===== config.mk =====
export PLATFORM = asap7
export DESIGN_NAME = mem_wb_stage
export DESIGN_NICKNAME = d
export VERILOG_FILES = /design/src/rtl/mem_wb_stage.sv
export SDC_FILE = /design/constraint.sdc
export NUM_CORES = 1
export LEC_CHECK = 0
export ABC_CLOCK_PERIOD_IN_PS = 290
export BUFFER_PORTS_ARGS = -buffer_cell BUFx2_ASAP7_75t_R
export CAP_MARGIN = 20
export CELL_PAD_IN_SITES_DETAIL_PLACEMENT = 0
export CELL_PAD_IN_SITES_GLOBAL_PLACEMENT = 1
export CORE_ASPECT_RATIO = 1.75
export CORE_MARGIN = 1
export CORE_UTILIZATION = 35
export CORNER = TC
export CTS_CLUSTER_DIAMETER = 15
export DETAILED_ROUTE_END_ITERATION = 8
export GPL_TIMING_DRIVEN = 0
export PLACE_DENSITY = 0.87
export SETUP_SLACK_MARGIN = 15.0
export SLEW_MARGIN = 20
export SYNTH_ARGS = -nofsm -noshare
export SYNTH_HDL_FRONTEND = slang
export SYNTH_SLANG_ARGS = --single-unit

===== constraint.sdc =====
# times in ps, capacitances in fF
create_clock -name clk -period 290 [get_ports clk]
set_clock_uncertainty 5 [all_clocks]
set_input_delay 58 -clock clk [delete_from_list [all_inputs] [get_ports clk]]
set_output_delay 58 -clock clk [all_outputs]
set_load 2 [all_outputs]

===== src/rtl/mem_wb_stage.sv =====
// MEM/WB pipeline slot with load-data formatting and register file writeback.
// Optional retired-instruction counter enabled by defining WB_RETIRE_CNT_EN.
module mem_wb_stage #(
    parameter int PC_BITS      = 32,
    parameter int PC_ADDR_SIZE = 5
) (
    input  logic                    clk,
    input  logic                    rst_n,
    input  logic                    halt,
    input  logic                    flush,
    input  logic                    in_valid,
    output logic                    in_ready,
    input  logic                    in_reg_write,
    input  logic                    in_mem_to_reg,
    input  logic [2:0]              in_load_type,
    input  logic [PC_ADDR_SIZE-1:0] in_dest,
    input  logic [PC_BITS-1:0]      in_alu_result,
    input  logic [PC_BITS-1:0]      in_mem_rdata,
    output logic [PC_ADDR_SIZE-1:0] write_adress,
    output logic [PC_BITS-1:0]      write_data,
    output logic                    write_enable,
    output logic                    fwd_valid,
    output logic [PC_ADDR_SIZE-1:0] fwd_addr,
    output logic [PC_BITS-1:0]      fwd_data,
    output logic                    align_err,
    output logic [31:0]             retire_count
);

    localparam logic [2:0] LT_LB  = 3'b001;
    localparam logic [2:0] LT_LBU = 3'b010;
    localparam logic [2:0] LT_LH  = 3'b011;
    localparam logic [2:0] LT_LHU = 3'b100;

    logic                    valid_q;
    logic                    reg_write_q;
    logic                    mem_to_reg_q;
    logic [2:0]              load_type_q;
    logic [PC_ADDR_SIZE-1:0] dest_q;
    logic [PC_BITS-1:0]      alu_q;
    logic [PC_BITS-1:0]      rdata_q;

    logic [1:0]         off;
    logic [7:0]         byte_sel;
    logic [15:0]        half_sel;
    logic [PC_BITS-1:0] load_data;
    logic [PC_BITS-1:0] wb_data;
    logic               live;
    logic               is_half;
    logic               is_word;

    assign in_ready = ~halt;

    // Payload fields only load on a real capture; the valid bit alone marks bubbles and flushes.
    always_ff @(posedge clk or negedge rst_n) begin
        if (!rst_n) begin
            valid_q      <= 1'b0;
            reg_write_q  <= 1'b0;
            mem_to_reg_q <= 1'b0;
            load_type_q  <= 3'b000;
            dest_q       <= '0;
            alu_q        <= '0;
            rdata_q      <= '0;
        end else if (!halt) begin
            if (flush) begin
                valid_q <= 1'b0;
            end else if (in_valid) begin
                valid_q      <= 1'b1;
                reg_write_q  <= in_reg_write;
                mem_to_reg_q <= in_mem_to_reg;
                load_type_q  <= in_load_type;
                dest_q       <= in_dest;
                alu_q        <= in_alu_result;
                rdata_q      <= in_mem_rdata;
            end else begin
                valid_q <= 1'b0;
            end
        end
    end

    always_comb begin
        off      = alu_q[1:0];
        byte_sel = rdata_q[7:0];
        case (off)
            2'd0: byte_sel = rdata_q[7:0];
            2'd1: byte_sel = rdata_q[15:8];
            2'd2: byte_sel = rdata_q[23:16];
            2'd3: byte_sel = rdata_q[31:24];
            default: byte_sel = rdata_q[7:0];
        endcase
        half_sel = off[1] ? rdata_q[31:16] : rdata_q[15:0];

        load_data = rdata_q;
        case (load_type_q)
            LT_LB:   load_data = {{(PC_BITS-8){byte_sel[7]}}, byte_sel};
            LT_LBU:  load_data = {{(PC_BITS-8){1'b0}}, byte_sel};
            LT_LH:   load_data = {{(PC_BITS-16){half_sel[15]}}, half_sel};
            LT_LHU:  load_data = {{(PC_BITS-16){1'b0}}, half_sel};
            default: load_data = rdata_q;
        endcase

        wb_data = mem_to_reg_q ? load_data : alu_q;
    end

    // Unknown load encodings behave as LW, including for the alignment check.
    assign is_half = (load_type_q == LT_LH) || (load_type_q == LT_LHU);
    assign is_word = !is_half && (load_type_q != LT_LB) && (load_type_q != LT_LBU);

    assign live = valid_q & reg_write_q & (dest_q != '0);

    assign write_enable = live & ~halt;
    assign write_adress = dest_q;
    assign write_data   = wb_data;
    assign fwd_valid    = live;
    assign fwd_addr     = dest_q;
    assign fwd_data     = wb_data;
    assign align_err    = valid_q & mem_to_reg_q &
                          ((is_word & (off != 2'd0)) | (is_half & off[0]));

`ifdef WB_RETIRE_CNT_EN
    logic [31:0] retire_q;

    // Every valid slot leaving the stage counts, whether or not it writes a register.
    always_ff @(posedge clk or negedge rst_n) begin
        if (!rst_n) begin
            retire_q <= 32'd0;
        end else if (valid_q && !halt) begin
            retire_q <= retire_q + 32'd1;
        end
    end

    assign retire_count = retire_q;
`else
    assign retire_count = 32'd0;
`endif

endmodule


Yosys cells after proc, flatten, opt, wreduce, memory -nomap -nowiden
Cells that the tools add are included.

storage, ports and cells
  bits in registers = 75
  input bits = 79
  word-level logic and storage cells = 40
  output and inout port bits = 110

operators by class
  eq/ne operators = 9
  mux-type cells = 6
  bitwise gates (word level) = 10
  reduce and logical (&&, ||, !) cells = 8

operator list
  kind                count
  $pmux 32 s4         1
  $mux 32             1
  $pmux 8 s4          1
  $mux 16             1
  $and 1x1->1         7
  $eq 3x2->1 const B  2
  $reduce_bool 5->1   1
  $eq 2x2->1 const B  2
  $eq 3x1->1 const B  1
  $eq 3x3->1 const B  1
  $ne 3x1->1 const B  1
  $ne 3x2->1 const B  1
  $reduce_and 3->1    1
  $eq 2x1->1 const B  1
  $logic_and 1x1->1   2
  $logic_not 2->1     1
  $mux 1              2
  $not 1->1           2
  $reduce_bool 2->1   1
  $logic_not 1->1     1
  $logic_or 1x1->1    1
  $or 1x1->1          1

Logic depth before layout (Yosys ltp)
Gate-level depths: netlist (run 1).

  depth in word-level cells = 8
  mapped depth = 8
  gate-level depth less buffers = 5

Worst setup path after synthesis (run 1)
No wires, ideal clock.

  kind = register to output
  from = register alu_q[1]
  to = output port write_data[20]
  path buffers = 3
  cell stages (with the launch flop) = 9
  arrival time = 269.8 ps
  setup slack = -42.8 ps
  required time = 227.0 ps
  path through = DFFASRHQNx1 BUFx6f NAND2x1 OA211x2 AO21x2 AOI21x1 BUFx6f AOI22x1 BUFx2

on the way
  word-level cells in the longest chain between the ends = 4
  elaborated cells on any way between the ends = 8
  those cells by class = eq/ne: 3; mux: 4; reduce/logical: 1

ends and longest elaborated chain
  element                                   line  RTL
  from (decl)                               39    logic [PC_BITS-1:0] alu_q;
  from (signal assigned)                    72    alu_q <= in_alu_result;
  $eq 2x2->1, or another cell as far along  83    case (off)
  $pmux 8 s4                                83
  $pmux 32 s4 (*)                           93    case (load_type_q)
  $mux 32 (*)                               101   wb_data = mem_to_reg_q ? load_data : alu_q;
  to (decl)                                 20    output logic [PC_BITS-1:0] write_data,

Mark *: on every way between the ends. The rest lies on a longest branch, timed or not.

Worst setup path after layout (run 1)
  from = register alu_q[1]
  to = output port write_data[27]

Same word-level chain as after synthesis.

==> metrics.log, run 1 <==
INFO  metric max_ir_drop_vdd = 4370 uV
INFO  metric place_hpwl = 1.51 mm
INFO  metric cts_num_sinks = 75
INFO  metric die-height = 20.2 um
INFO  metric violations = negative setup slack
INFO  metric synth_sequential_area_ratio = 43.1%
INFO  metric power_frac_seq = 28.1%
INFO  metric placed_cells_incl_taps = 884
INFO  metric routed_wire_length_per_instance = 2.04 um
INFO  metric track_usage = 9.26%
INFO  metric required = 227 ps
INFO  metric wire_length_of_the_first_global_routing_pass = 2.83 mm
INFO  metric run_status = complete, but fails checks
INFO  metric syn2layout_area_growth = 43.8%
INFO  metric setup-violations-final = 66
INFO  metric power.switching_fraction = 37.6%
INFO  metric row_count = 66
INFO  metric timing.final.max_slew_violations = 0
INFO  metric hold_path.class = input pin to flop
INFO  metric setup_slack = -117 ps
INFO  metric die-width = 12.4 um
INFO  metric synthTopCellsByArea = DFFASRHQNx1_ASAP7_75t_R, AO21x1_ASAP7_75t_R, NOR2x1_ASAP7_75t_R
INFO  metric port_buffer_cells = 156
INFO  metric design_area = 94.8 um^2
INFO  metric die_footprint = 249 um^2
INFO  metric number_of_global_route_vias_before_repair = 5280
INFO  metric antenna_left = 0
INFO  metric setup_repair_after_global_routing_missed_its_margin = true
INFO  metric crit_path_top_delay_cell = DFFASRHQNx1_ASAP7_75t_R
INFO  metric synth.top_cells.by_count = BUFx2_ASAP7_75t_R, AO21x1_ASAP7_75t_R, DFFASRHQNx1_ASAP7_75t_R, NOR2x1_ASAP7_75t_R, AOI22x1_ASAP7_75t_R
INFO  metric h-tree-depth = 3
INFO  metric cts_tree = built
INFO  metric grt_max_degree = 37
INFO  metric synth_warnings = 1
INFO  metric first_iter_violations = 63
INFO  metric place_area = 87.0 um^2
INFO  metric finalWirelength = 1.90 mm
INFO  metric timing.critical_path.to_type = output port
INFO  metric crit_type = flop to output port
INFO  metric cts_buffers = 9
INFO  metric clkTransAtPathRegs = 26 ps
INFO  metric cell_int_power = 829 uW
INFO  metric clockPowerShare = 15.5%
INFO  metric initial_core_util = 35.9%
INFO  metric via_count = 5421
INFO  metric antenna_fix_cells = 0
INFO  metric timing.critical_path.fanout_max = 10
INFO  metric switchingPower = 500 uW
INFO  metric timing.final.hold_violations = 0
INFO  metric cellPowerDensity = 14000 nW/um^2
INFO  metric core_region_area = 184 um^2
INFO  metric globalRoute.totalOverflow = 0
INFO  metric crit_top_cell = BUFx6f_ASAP7_75t_R
INFO  metric leak_pwr = 70.3 nW
INFO  metric clock_latency = 65 ps
INFO  metric timing.critical_path.from_type = flop
INFO  metric cts_root_buffer = BUFx4_ASAP7_75t_R
INFO  metric worstMarginPinSlew = 65.9 ps
INFO  metric finalCritPeriodShare = 140%
INFO  metric final_cell_count_no_fill = 930
INFO  metric yosys.cell_count.top_type = BUFx2_ASAP7_75t_R
INFO  metric synth_top_flop_cell = DFFASRHQNx1_ASAP7_75t_R
INFO  metric cts.path.max_buffers = 2
INFO  metric via_per_inst = 5.83
INFO  metric combinationalPowerShare = 56.4%
INFO  metric synthDistinctLibCells = 31
INFO  metric worst_slew_margin_rel = 79.4%
INFO  metric synth.ff_latch_count = 75
INFO  metric ios = 189
INFO  metric syn_inst = 489
INFO  metric final_layout_size_suffix_gt1_share = 46.6%
INFO  metric cp_slowest_stage_delay = 62 ps
INFO  metric worst_ep_arrival_time = 344 ps
INFO  metric crit_chain = BUFx6f -> NAND2x2 -> OA211x2 -> AO21x2 -> AOI21x1 -> BUFx6f -> AOI22x1 -> BUFx3 -> BUFx6f
INFO  metric fmax = 2460 MHz
INFO  metric synth_top_cell_by_area = DFFASRHQNx1_ASAP7_75t_R
INFO  metric gpl.final_weighted_congestion = 0.580
INFO  metric post_synth.cell_area_avg = 0.135 um^2
INFO  metric drt-pass1-iter-count = 4
INFO  metric final_period_minus_worst_setup_slack = 407 ps
INFO  metric post_synthesis_instance_area = 65.9 um^2
INFO  metric synth.top_cell.area_share = 43.1%
INFO  metric nNetsFinal = 872
INFO  metric ys_async_sr_fraction = 100%
INFO  metric drcViolationCount = 0
INFO  metric maxCapViolCount = 0
-- power groups by stage --
stage          combinational [mW]  sequential, mW  clock (mW)
4_1_cts                     0.718           0.374       0.208
6_report                    0.749           0.373       0.207
2_1_floorplan               0.447           0.368           0
5_1_grt                     0.779           0.377       0.218
3_5_place_dp                0.615           0.383           0
3_3_place_gp                0.610           0.383           0
-- cell type report --
cell class	count	area (um^2)
buffer	101	8.49
clock buffer	11	1.33
clock inverter	5	0.408
fill	1000	89.0
inverter	22	1.04
multi-input combinational	289	29.1
sequential	75	28.4
tap	132	3.85
tie	107	4.68
timing repair buffer	188	17.5
-- registers in the layout, indices dropped and copies added (netlist names) --
name          count
alu_q            32
fwd_addr          5
load_type_q       3
mem_to_reg_q      1
rdata_q          32
reg_write_q       1
valid_q           1
-- layer usage --
layer | wire length (um) | global-route usage [%]
M7 | 0 | 0
M6 | 0 | 0
M5 | 180 | 6.38
M4 | 164 | 2.87
M3 | 971 | 19.3
M2 | 578 | 16.7
-- through the flow --
step | setup WS [ps] | utilization (%) | hold slack, ps | power, mW | setup TNS (ps)
floorplan | -40.2 | - | 31.8 | 0.815 | -946
global placement | -77.4 | 47.0 | 71.3 | 0.993 | -3053
detailed placement | -77.9 | 47.3 | 55.4 | 0.998 | -3082
CTS | -117 | 50.6 | 2.95 | 1.30 | -6608
global route | -130 | 51.6 | 0.0458 | 1.37 | -7450
finish | -117 | 51.6 | 4.10 | 1.33 | -6715
-- logic make-up after synthesis --
group | share of synthesized area [%]
buffers and inverters | 13.2
adders and majority gates | 0.199
xor gates and xnor gates | 0.486
AOI/OAI and AO/OA | 25.2
and+or+nand+nor | 17.7
other | 0.133
DFF | 43.1
-- worst paths after layout --
| check | start | endpoint | slack, ps | cells past startpoint |
|---|---|---|---|---|
| max | alu_q[1] | write_data[27] | -117 | 9 |
| min in group asynchronous | rst_n | alu_q[6] | 13 | 3 |
| min | in_mem_rdata[13] | rdata_q[13] | 4 | 2 |
| max in group asynchronous | rst_n | rdata_q[10] | 230 | 3 |
| min reg2reg | reg_write_q | reg_write_q | 72 | 2 |
| max reg2reg | mem_to_reg_q | mem_to_reg_q | 99 | 4 |
-- what timing repair did --
item                       4_1_cts  5_1_grt
setup buffers                   16        1
cloned                           2        0
gates resized for setup         92       35
pin swaps                       23       10
hold endpoints to repair        11        9
setup endpoints to repair       67       67
hold buffers                     2        9
-- cell usage in the layout (no fill, tap or decap), drive strengths merged, types with 4 or more instances in the layout --
| master | count |
|---|---|
| BUF | 300 |
| AO21 | 87 |
| NOR2 | 75 |
| DFFASRHQN | 75 |
| TIEHI | 75 |
| TIELO | 32 |
| INV | 27 |
| AOI22 | 26 |
| OR2 | 24 |
| NAND2 | 11 |
| OAI21 | 9 |
| OA22 | 9 |
| AND2 | 8 |
| OA21 | 7 |
| OA211 | 6 |
| AOI21 | 5 |
| OR3 | 5 |
| AND3 | 4 |
| OAI22 | 4 |
-- worst max-delay path: cells and delay by family, from the launching register on --
family          cells  cell delay [ps]
compound gates      4              107
buf+inv             4               95
flops               1               62
simple gates        1                8
Note: power is estimated with default switching activity, not from simulation.
==> run 2, diff against run 1 <==
--- a/constraint.sdc
+++ b/constraint.sdc
@@ -5,2 +5,2 @@
 set_output_delay 58 -clock clk [all_outputs]
-set_load 2 [all_outputs]
+set_load 0.5 [all_outputs]
==> run 2 against run 1 <==
  * The run still ends with negative setup slack unresolved
  * Sequential share of layout area up 1.0 points
  * Utilization decreased by 1.7 points
  * Worst setup slack gained 6.7 ps
  * Cell count down 0.75%
  * Non-clock buffer count is 6 lower
  * Clock power decreased by 11%
  * Largest power group unchanged
  * Count of clock-buffer cells in the layout is the same
  * Flip-flop and latch count unchanged
  * Largest cell class unchanged
  * Combinational power is 18% lower
  * Critical path depth did not move
  * Fmax increased by 1.7%
  * Register-to-register slack about the same
==> metrics.log, run 2 (synthesized netlist as in run 1, its figures left out) <==
INFO  metric cts_tree = built (unchanged)
INFO  metric place_area = 86.8 um^2 (was 87.0 um^2)
INFO  metric crit_path_top_delay_cell = DFFASRHQNx1_ASAP7_75t_R (unchanged)
INFO  metric track_usage = 9.18% (was 9.26%)
INFO  metric cts_num_sinks = 75 (unchanged)
INFO  metric number_of_global_route_vias_before_repair = 5203 (was 5280)
INFO  metric via_per_inst = 5.78 (was 5.83)
INFO  metric cts_root_buffer = BUFx4_ASAP7_75t_R (unchanged)
INFO  metric required = 227 ps (about the same)
INFO  metric crit_type = flop to output port (unchanged)
INFO  metric core_region_area = 184 um^2 (unchanged)
INFO  metric first_iter_violations = 113 (was 63)
INFO  metric setup-violations-final = 66 (unchanged)
INFO  metric worstMarginPinSlew = 67.4 ps (was 65.9 ps)
INFO  metric antenna_left = 0 (unchanged)
INFO  metric max_ir_drop_vdd = 3740 uV (was 4370 uV)
INFO  metric final_cell_mix = BUFx2_ASAP7_75t_R, AO21x1_ASAP7_75t_R, BUFx3_ASAP7_75t_R (was BUFx2_ASAP7_75t_R, BUFx3_ASAP7_75t_R, AO21x1_ASAP7_75t_R)
INFO  metric totalPowerFinal = 1.17 mW (was 1.33 mW)
INFO  metric h-tree-depth = 3 (unchanged)
INFO  metric fin_setup_tns = -6365 ps (was -6715 ps)
INFO  metric grt_max_degree = 37 (unchanged)
INFO  metric design_area = 91.6 um^2 (was 94.8 um^2)
INFO  metric setup_repair_after_global_routing_missed_its_margin = true (unchanged)
INFO  metric nNetsFinal = 866 (was 872)
INFO  metric timing.critical_path.fanout_max = 8 (was 10)
INFO  metric final_layout_size_suffix_gt1_share = 45.9% (was 46.6%)
INFO  metric cts_buffers = 9 (unchanged)
INFO  metric fmax = 2500 MHz (was 2460 MHz)
INFO  metric final_period_minus_worst_setup_slack = 400 ps (was 407 ps)
INFO  metric drcViolationCount = 0 (unchanged)
INFO  metric die-height = 20.2 um (unchanged)
INFO  metric leak_pwr = 64.7 nW (was 70.3 nW)
INFO  metric die_footprint = 249 um^2 (unchanged)
INFO  metric timing.critical_path.from_type = flop (unchanged)
INFO  metric violations = negative setup slack (unchanged)
INFO  metric hold_path.class = input pin to flop (unchanged)
INFO  metric port_buffer_cells = 156 (unchanged)
INFO  metric clock_latency = 63 ps (was 65 ps)
INFO  metric globalRoute.totalOverflow = 0 (unchanged)
INFO  metric crit_chain = BUFx6f -> NAND2x2 -> XNOR2x2 -> BUFx6f -> OAI22x1 -> AO21x1 -> OA21x2 -> BUFx3 -> BUFx3 (was BUFx6f -> NAND2x2 -> OA211x2 -> AO21x2 -> AOI21x1 -> BUFx6f -> AOI22x1 -> BUFx3 -> BUFx6f)
INFO  metric worst_slew_margin_rel = 78.9% (was 79.4%)
INFO  metric ios = 189 (unchanged)
INFO  metric worst_ep_arrival_time = 337 ps (was 344 ps)
INFO  metric cellPowerDensity = 12800 nW/um^2 (was 14000 nW/um^2)
INFO  metric timing.critical_path.to_type = output port (unchanged)
INFO  metric layout.cells.most_common = BUFx2_ASAP7_75t_R (unchanged)
INFO  metric routed_wire_length_per_instance = 2.03 um (was 2.04 um)
INFO  metric row_count = 66 (unchanged)
INFO  metric timing.final.hold_violations = 0 (unchanged)
INFO  metric maxCapViolCount = 0 (unchanged)
INFO  metric initial_core_util = 35.9% (unchanged)
INFO  metric antenna_fix_cells = 0 (unchanged)
INFO  metric finalWirelength = 1.87 mm (was 1.90 mm)
INFO  metric finalCritPeriodShare = 138% (was 140%)
INFO  metric setup_slack = -110 ps (was -117 ps)
INFO  metric cp_slowest_stage_delay = 63 ps (was 62 ps)
INFO  metric timing.final.max_slew_violations = 0 (unchanged)
INFO  metric gpl.final_weighted_congestion = 0.568 (was 0.580)
INFO  metric via_count = 5339 (was 5421)
INFO  metric clkTransAtPathRegs = 25 ps (was 26 ps)
INFO  metric die-width = 12.4 um (unchanged)
INFO  metric cts.path.max_buffers = 2 (unchanged)
INFO  metric wire_length_of_the_first_global_routing_pass = 2.82 mm (was 2.83 mm)
INFO  metric place_hpwl = 1.50 mm (was 1.51 mm)
INFO  metric syn2layout_area_growth = 38.9% (was 43.8%)
INFO  metric drt-pass1-iter-count = 4 (unchanged)
INFO  metric run_status = complete, but fails checks (unchanged)
[run 2: cell count changes in the layout (fill, tap and decap cells not counted)]
cell,previous run,this run
BUFx2_ASAP7_75t_R,157,190
INVx1_ASAP7_75t_R,18,19
NAND2x2_ASAP7_75t_R,2,1
INVx2_ASAP7_75t_R,3,1
NAND2x1_ASAP7_75t_R,9,10
BUFx10_ASAP7_75t_R,2,0
BUFx8_ASAP7_75t_R,0,1
BUFx3_ASAP7_75t_R,86,81
BUFx6f_ASAP7_75t_R,43,10
[run 2: layout make-up]
cell class | count | area, um^2
plain buffers | 101 | 8.33
clock buffers | 11 | 1.17
clock inverters | 4 | 0.321
fillers | 1027 | 92.2
inverters | 22 | 1.05
multi-input cells | 289 | 29.0
flip-flops and latches | 75 | 28.4
well taps | 132 | 3.85
tie cells | 107 | 4.68
repair buffers | 182 | 14.8
[run 2: power by group]
part / leakage (nW) / total, mW / switching, mW / internal, mW
clock: 1.74 / 0.185 / 0.108 / 0.0767
sequential: 12.8 / 0.374 / 0.0584 / 0.316
combinational: 50.1 / 0.616 / 0.258 / 0.358
total: 64.7 / 1.17 / 0.425 / 0.750
[run 2: final timing paths]
check	slack (ps)	start	cells after the start	endpoint
max reg2reg	100	mem_to_reg_q	4	mem_to_reg_q
max in group asynchronous	231	rst_n	3	rdata_q[22]
min reg2reg	73	alu_q[5]	2	alu_q[5]
max	-110	load_type_q[0]	9	write_data[6]
min	6	in_alu_result[30]	2	alu_q[30]
min in group asynchronous	16	rst_n	3	alu_q[10]
[run 2: per-stage QoR]
step	cells	utilization (%)	setup slack [ps]	hold slack, ps
final	923	49.8	-110	5.79
after global routing	923	49.8	-121	1.42
after CTS	922	49.7	-111	3.74
after detailed placement	884	47.2	-73.9	51.1
after global placement	882	46.9	-74.2	71.3
after floorplan	594	-	-30.6	31.8
[run 2: per-layer routing]
metal | GRT usage, % | vias up | part of all wire, % | wire (um)
M6 | 0 | 0 | 0 | 0
M4 | 3.03 | 109 | 9.5 | 177
M5 | 5.50 | 2 | 8.6 | 162
M2 | 16.7 | 2822 | 30 | 570
M1 | - | 2052 | - | -
M7 | 0 | - | 0 | 0
M3 | 19.6 | 354 | 51 | 963
[run 2: critical path, delay by kind of cell, from the launching register on]
kind	cells	cell delay, ps
and+or+nand+nor	1	14
xor gates and xnor gates	1	46
DFF	1	63
buffers and inverters	4	83
AOI/OAI and AO/OA	3	64
[run 2: timing repair]
action	in CTS	in global routing
cloned	3	0
hold buffers	2	0
gates resized for setup	53	9
endpoints found under the hold margin	5	0
pin swaps	23	5
endpoints found under the setup margin	67	67
setup buffers	18	1
==> run 3, diff against run 2 <==
Settings changed: ABC_AREA set to 0, ABC_CLOCK_PERIOD_IN_PS 290 to 330.
Clock period 290 ps to 330 ps, I/O delays scaled along.
==> run 3 against run 2 <==
  * The flow still finishes with violations (negative setup slack)
  * Count of clock-buffer cells in the layout up 1
  * Die area unchanged
  * Worst hold slack improved by 0.32 ps
  * Critical endpoint is now write_data[27]
  * First-iteration DRC count fell by 18%
==> metrics.log, run 3 (synthesized netlist as in run 1, its figures left out) <==
INFO  metric setup_slack = -78.9 ps (was -110 ps)
INFO  metric routed_wire_length_per_instance = 2.06 um (was 2.03 um)
INFO  metric setup_repair_after_global_routing_missed_its_margin = true (unchanged)
INFO  metric totalPowerFinal = 1.06 mW (was 1.17 mW)
INFO  metric design_area = 92.5 um^2 (was 91.6 um^2)
INFO  metric clockPowerShare = 15.6% (was 15.7%)
INFO  metric timing.critical_path.fanout_max = 10 (was 8)
INFO  metric layout.cells.most_common = BUFx2_ASAP7_75t_R (unchanged)
INFO  metric final_cell_mix = BUFx2_ASAP7_75t_R, BUFx3_ASAP7_75t_R, AO21x1_ASAP7_75t_R (was BUFx2_ASAP7_75t_R, AO21x1_ASAP7_75t_R, BUFx3_ASAP7_75t_R)
INFO  metric antenna_fix_cells = 0 (unchanged)
INFO  metric m4WireLength = 171 um (was 177 um)
INFO  metric timing.final.hold_violations = 0 (unchanged)
INFO  metric cts_buffers = 9 (unchanged)
INFO  metric timing.final.max_slew_violations = 0 (unchanged)
INFO  metric grt_max_degree = 37 (unchanged)
INFO  metric critical_path_buf_inv_count = 4 (unchanged)
INFO  metric crit_cells = 9 (unchanged)
INFO  metric globalRoute.totalOverflow = 0 (unchanged)
INFO  metric worstMarginPinSlew = 66.3 ps (was 67.4 ps)
INFO  metric cts_root_buffer = BUFx4_ASAP7_75t_R (unchanged)
INFO  metric first_iter_violations = 93 (was 113)
INFO  metric required = 259 ps (was 227 ps)
INFO  metric leak_pwr = 66.5 nW (was 64.7 nW)
INFO  metric die-width = 12.4 um (unchanged)
INFO  metric row_count = 66 (unchanged)
INFO  metric via_count = 5495 (was 5339)
INFO  metric power_frac_seq = 31.0% (was 31.8%)
INFO  metric fill_cell_instance_count_of_the_final_layout = 1021 (was 1027)
INFO  metric maxCapViolCount = 0 (unchanged)
INFO  metric combinationalPowerShare = 53.4% (was 52.5%)
INFO  metric finalWirelength = 1.91 mm (was 1.87 mm)
INFO  metric critical-path-top-delay-family = compound AO/OA/AOI/OAI gates (was buffers and inverters)
INFO  metric place_hpwl = 1.52 mm (was 1.50 mm)
INFO  metric worst_slew_margin_rel = 79.3% (was 78.9%)
INFO  metric antenna_left = 0 (unchanged)
INFO  metric wl_m3 = 972 um (was 963 um)
INFO  metric crit_type = flop to output port (unchanged)
INFO  metric crit_chain = BUFx6f -> NAND2x1 -> OA211x2 -> AO21x2 -> AOI21x1 -> BUFx6f -> AOI22x1 -> BUFx3 -> BUFx3 (was BUFx6f -> NAND2x2 -> XNOR2x2 -> BUFx6f -> OAI22x1 -> AO21x1 -> OA21x2 -> BUFx3 -> BUFx3)
INFO  metric run_status = complete, but fails checks (unchanged)
INFO  metric finalCritPeriodShare = 124%
INFO  metric critical_path.reg2reg.startpoint = mem_to_reg_q (unchanged)
INFO  metric worst_r2r_endpoint = mem_to_reg_q (unchanged)
INFO  metric clock_latency = 63 ps (about the same)
INFO  metric clkTransAtPathRegs = 24 ps (was 25 ps)
INFO  metric multiInputGateArea = 29.1 um^2 (was 29.0 um^2)
INFO  metric placement.setup.worst_slack = -42.1 ps (was -73.9 ps)
INFO  metric syn2layout_area_growth = 40.3% (was 38.9%)
INFO  metric ios = 189 (unchanged)
INFO  metric cts.path.max_buffers = 2 (unchanged)
INFO  metric switchingPower = 377 uW (was 425 uW)
INFO  metric track_usage = 9.23% (was 9.18%)
INFO  metric final_layout_size_suffix_gt1_share = 46.5% (was 45.9%)
INFO  metric wirelength_m2 = 569 um (was 570 um)
INFO  metric cp_slowest_stage_delay = 62 ps (was 63 ps)
INFO  metric timing.critical_path.to_type = output port (unchanged)
INFO  metric h-tree-depth = 3 (unchanged)
INFO  metric worstRegToRegCells = 4 (unchanged)
INFO  metric power.switching_fraction = 35.7% (was 36.2%)
INFO  metric timing.reg2reg.setup_slack = 137 ps (was 100 ps)
INFO  metric cell_int_power = 681 uW (was 750 uW)
INFO  metric violations = negative setup slack (unchanged)
INFO  metric setup-violations-final = 65 (was 66)
INFO  metric port_buffer_cells = 156 (unchanged)
INFO  metric die_footprint = 249 um^2 (unchanged)
INFO  metric timing.critical_path.from_type = flop (unchanged)
INFO  metric drt-pass1-iter-count = 4 (unchanged)
INFO  metric crit_path_top_delay_cell = DFFASRHQNx1_ASAP7_75t_R (unchanged)
INFO  metric hold_path.class = input pin to async pin (was input pin to flop)
INFO  metric nNetsFinal = 868 (was 866)
INFO  metric cellPowerDensity = 11400 nW/um^2 (was 12800 nW/um^2)
INFO  metric gpl.final_weighted_congestion = 0.575 (was 0.568)
INFO  metric number_of_global_route_vias_before_repair = 5247 (was 5203)
INFO  metric ff_latch_area = 28.4 um^2 (unchanged)
INFO  metric cts_num_sinks = 75 (unchanged)
INFO  metric core_region_area = 184 um^2 (unchanged)
INFO  metric worst_ep_arrival_time = 338 ps (was 337 ps)
INFO  metric wire_length_of_the_first_global_routing_pass = 2.82 mm (unchanged)
INFO  metric cts_tree = built (unchanged)
INFO  metric max_ir_drop_vdd = 3860 uV (was 3740 uV)
INFO  metric drcViolationCount = 0 (unchanged)
INFO  metric place_area = 86.6 um^2 (was 86.8 um^2)
INFO  metric fmax = 2450 MHz
INFO  metric final_period_minus_worst_setup_slack = 409 ps
INFO  metric smallest_hold_slack = 6.11 ps (was 5.79 ps)
INFO  metric initial_core_util = 35.9% (unchanged)
INFO  metric via_per_inst = 5.93 (was 5.78)
INFO  metric die-height = 20.2 um (unchanged)
run 3: power groups by stage:
stage | logic [mW] | clock network, mW | registers (mW)
2_1_floorplan | 0.332 | 0 | 0.324
3_3_place_gp | 0.475 | 0 | 0.336
3_5_place_dp | 0.479 | 0 | 0.337
5_1_grt | 0.591 | 0.175 | 0.331
6_report | 0.565 | 0.165 | 0.328
4_1_cts | 0.558 | 0.166 | 0.328
run 3: cell type report:
cell class              count  share of cell area (%)
plain buffers             101                    9.16
clock buffers              12                    1.34
clock inverters             4                   0.331
inverters                  22                    1.13
multi-input cells         289                    31.4
flip-flops and latches     75                    30.7
well taps                 132                    4.16
tie cells                 107                    5.06
repair buffers            184                    16.6
run 3: metal layers:
| layer | part of all wire (%) | up-vias | global-route usage [%] |
|---|---|---|---|
| M7 | 0 | - | 0 |
| M1 | - | 2057 | - |
| M6 | 0 | 0 | 0 |
| M3 | 51 | 362 | 19.1 |
| M2 | 30 | 2952 | 16.7 |
| M4 | 8.9 | 118 | 3.03 |
| M5 | 10 | 6 | 6.38 |
run 3: timing repair:
item,in CTS,in global routing
cloned,2,0
endpoints found under the setup margin,66,66
setup buffers,18,5
pin swaps,34,6
gates resized for setup,102,4
endpoints found under the hold margin,10,0
hold buffers,1,0
run 3: metrics by stage:
step / cells / util [%] / TNS [ps]
final: 926 / 50.3 / -4241
after global routing: 926 / 50.3 / -4937
after CTS: 921 / 50.0 / -4166
after detailed placement: 884 / 47.1 / -1099
after global placement: 882 / 46.8 / -1049
after floorplan: 594 / - / 0
run 3: how the worst max path moves through the flow:
stage / startpoint / end / slack [ps]
finish: alu_q[1] / write_data[27] / -79
global route: alu_q[1] / write_data[25] / -91
CTS: load_type_q[0] / write_data[4] / -78
detailed placement: alu_q[0] / write_data[25] / -42
global placement: alu_q[0] / write_data[25] / -42
floorplan: alu_q[1] / write_data[20] / 0.7
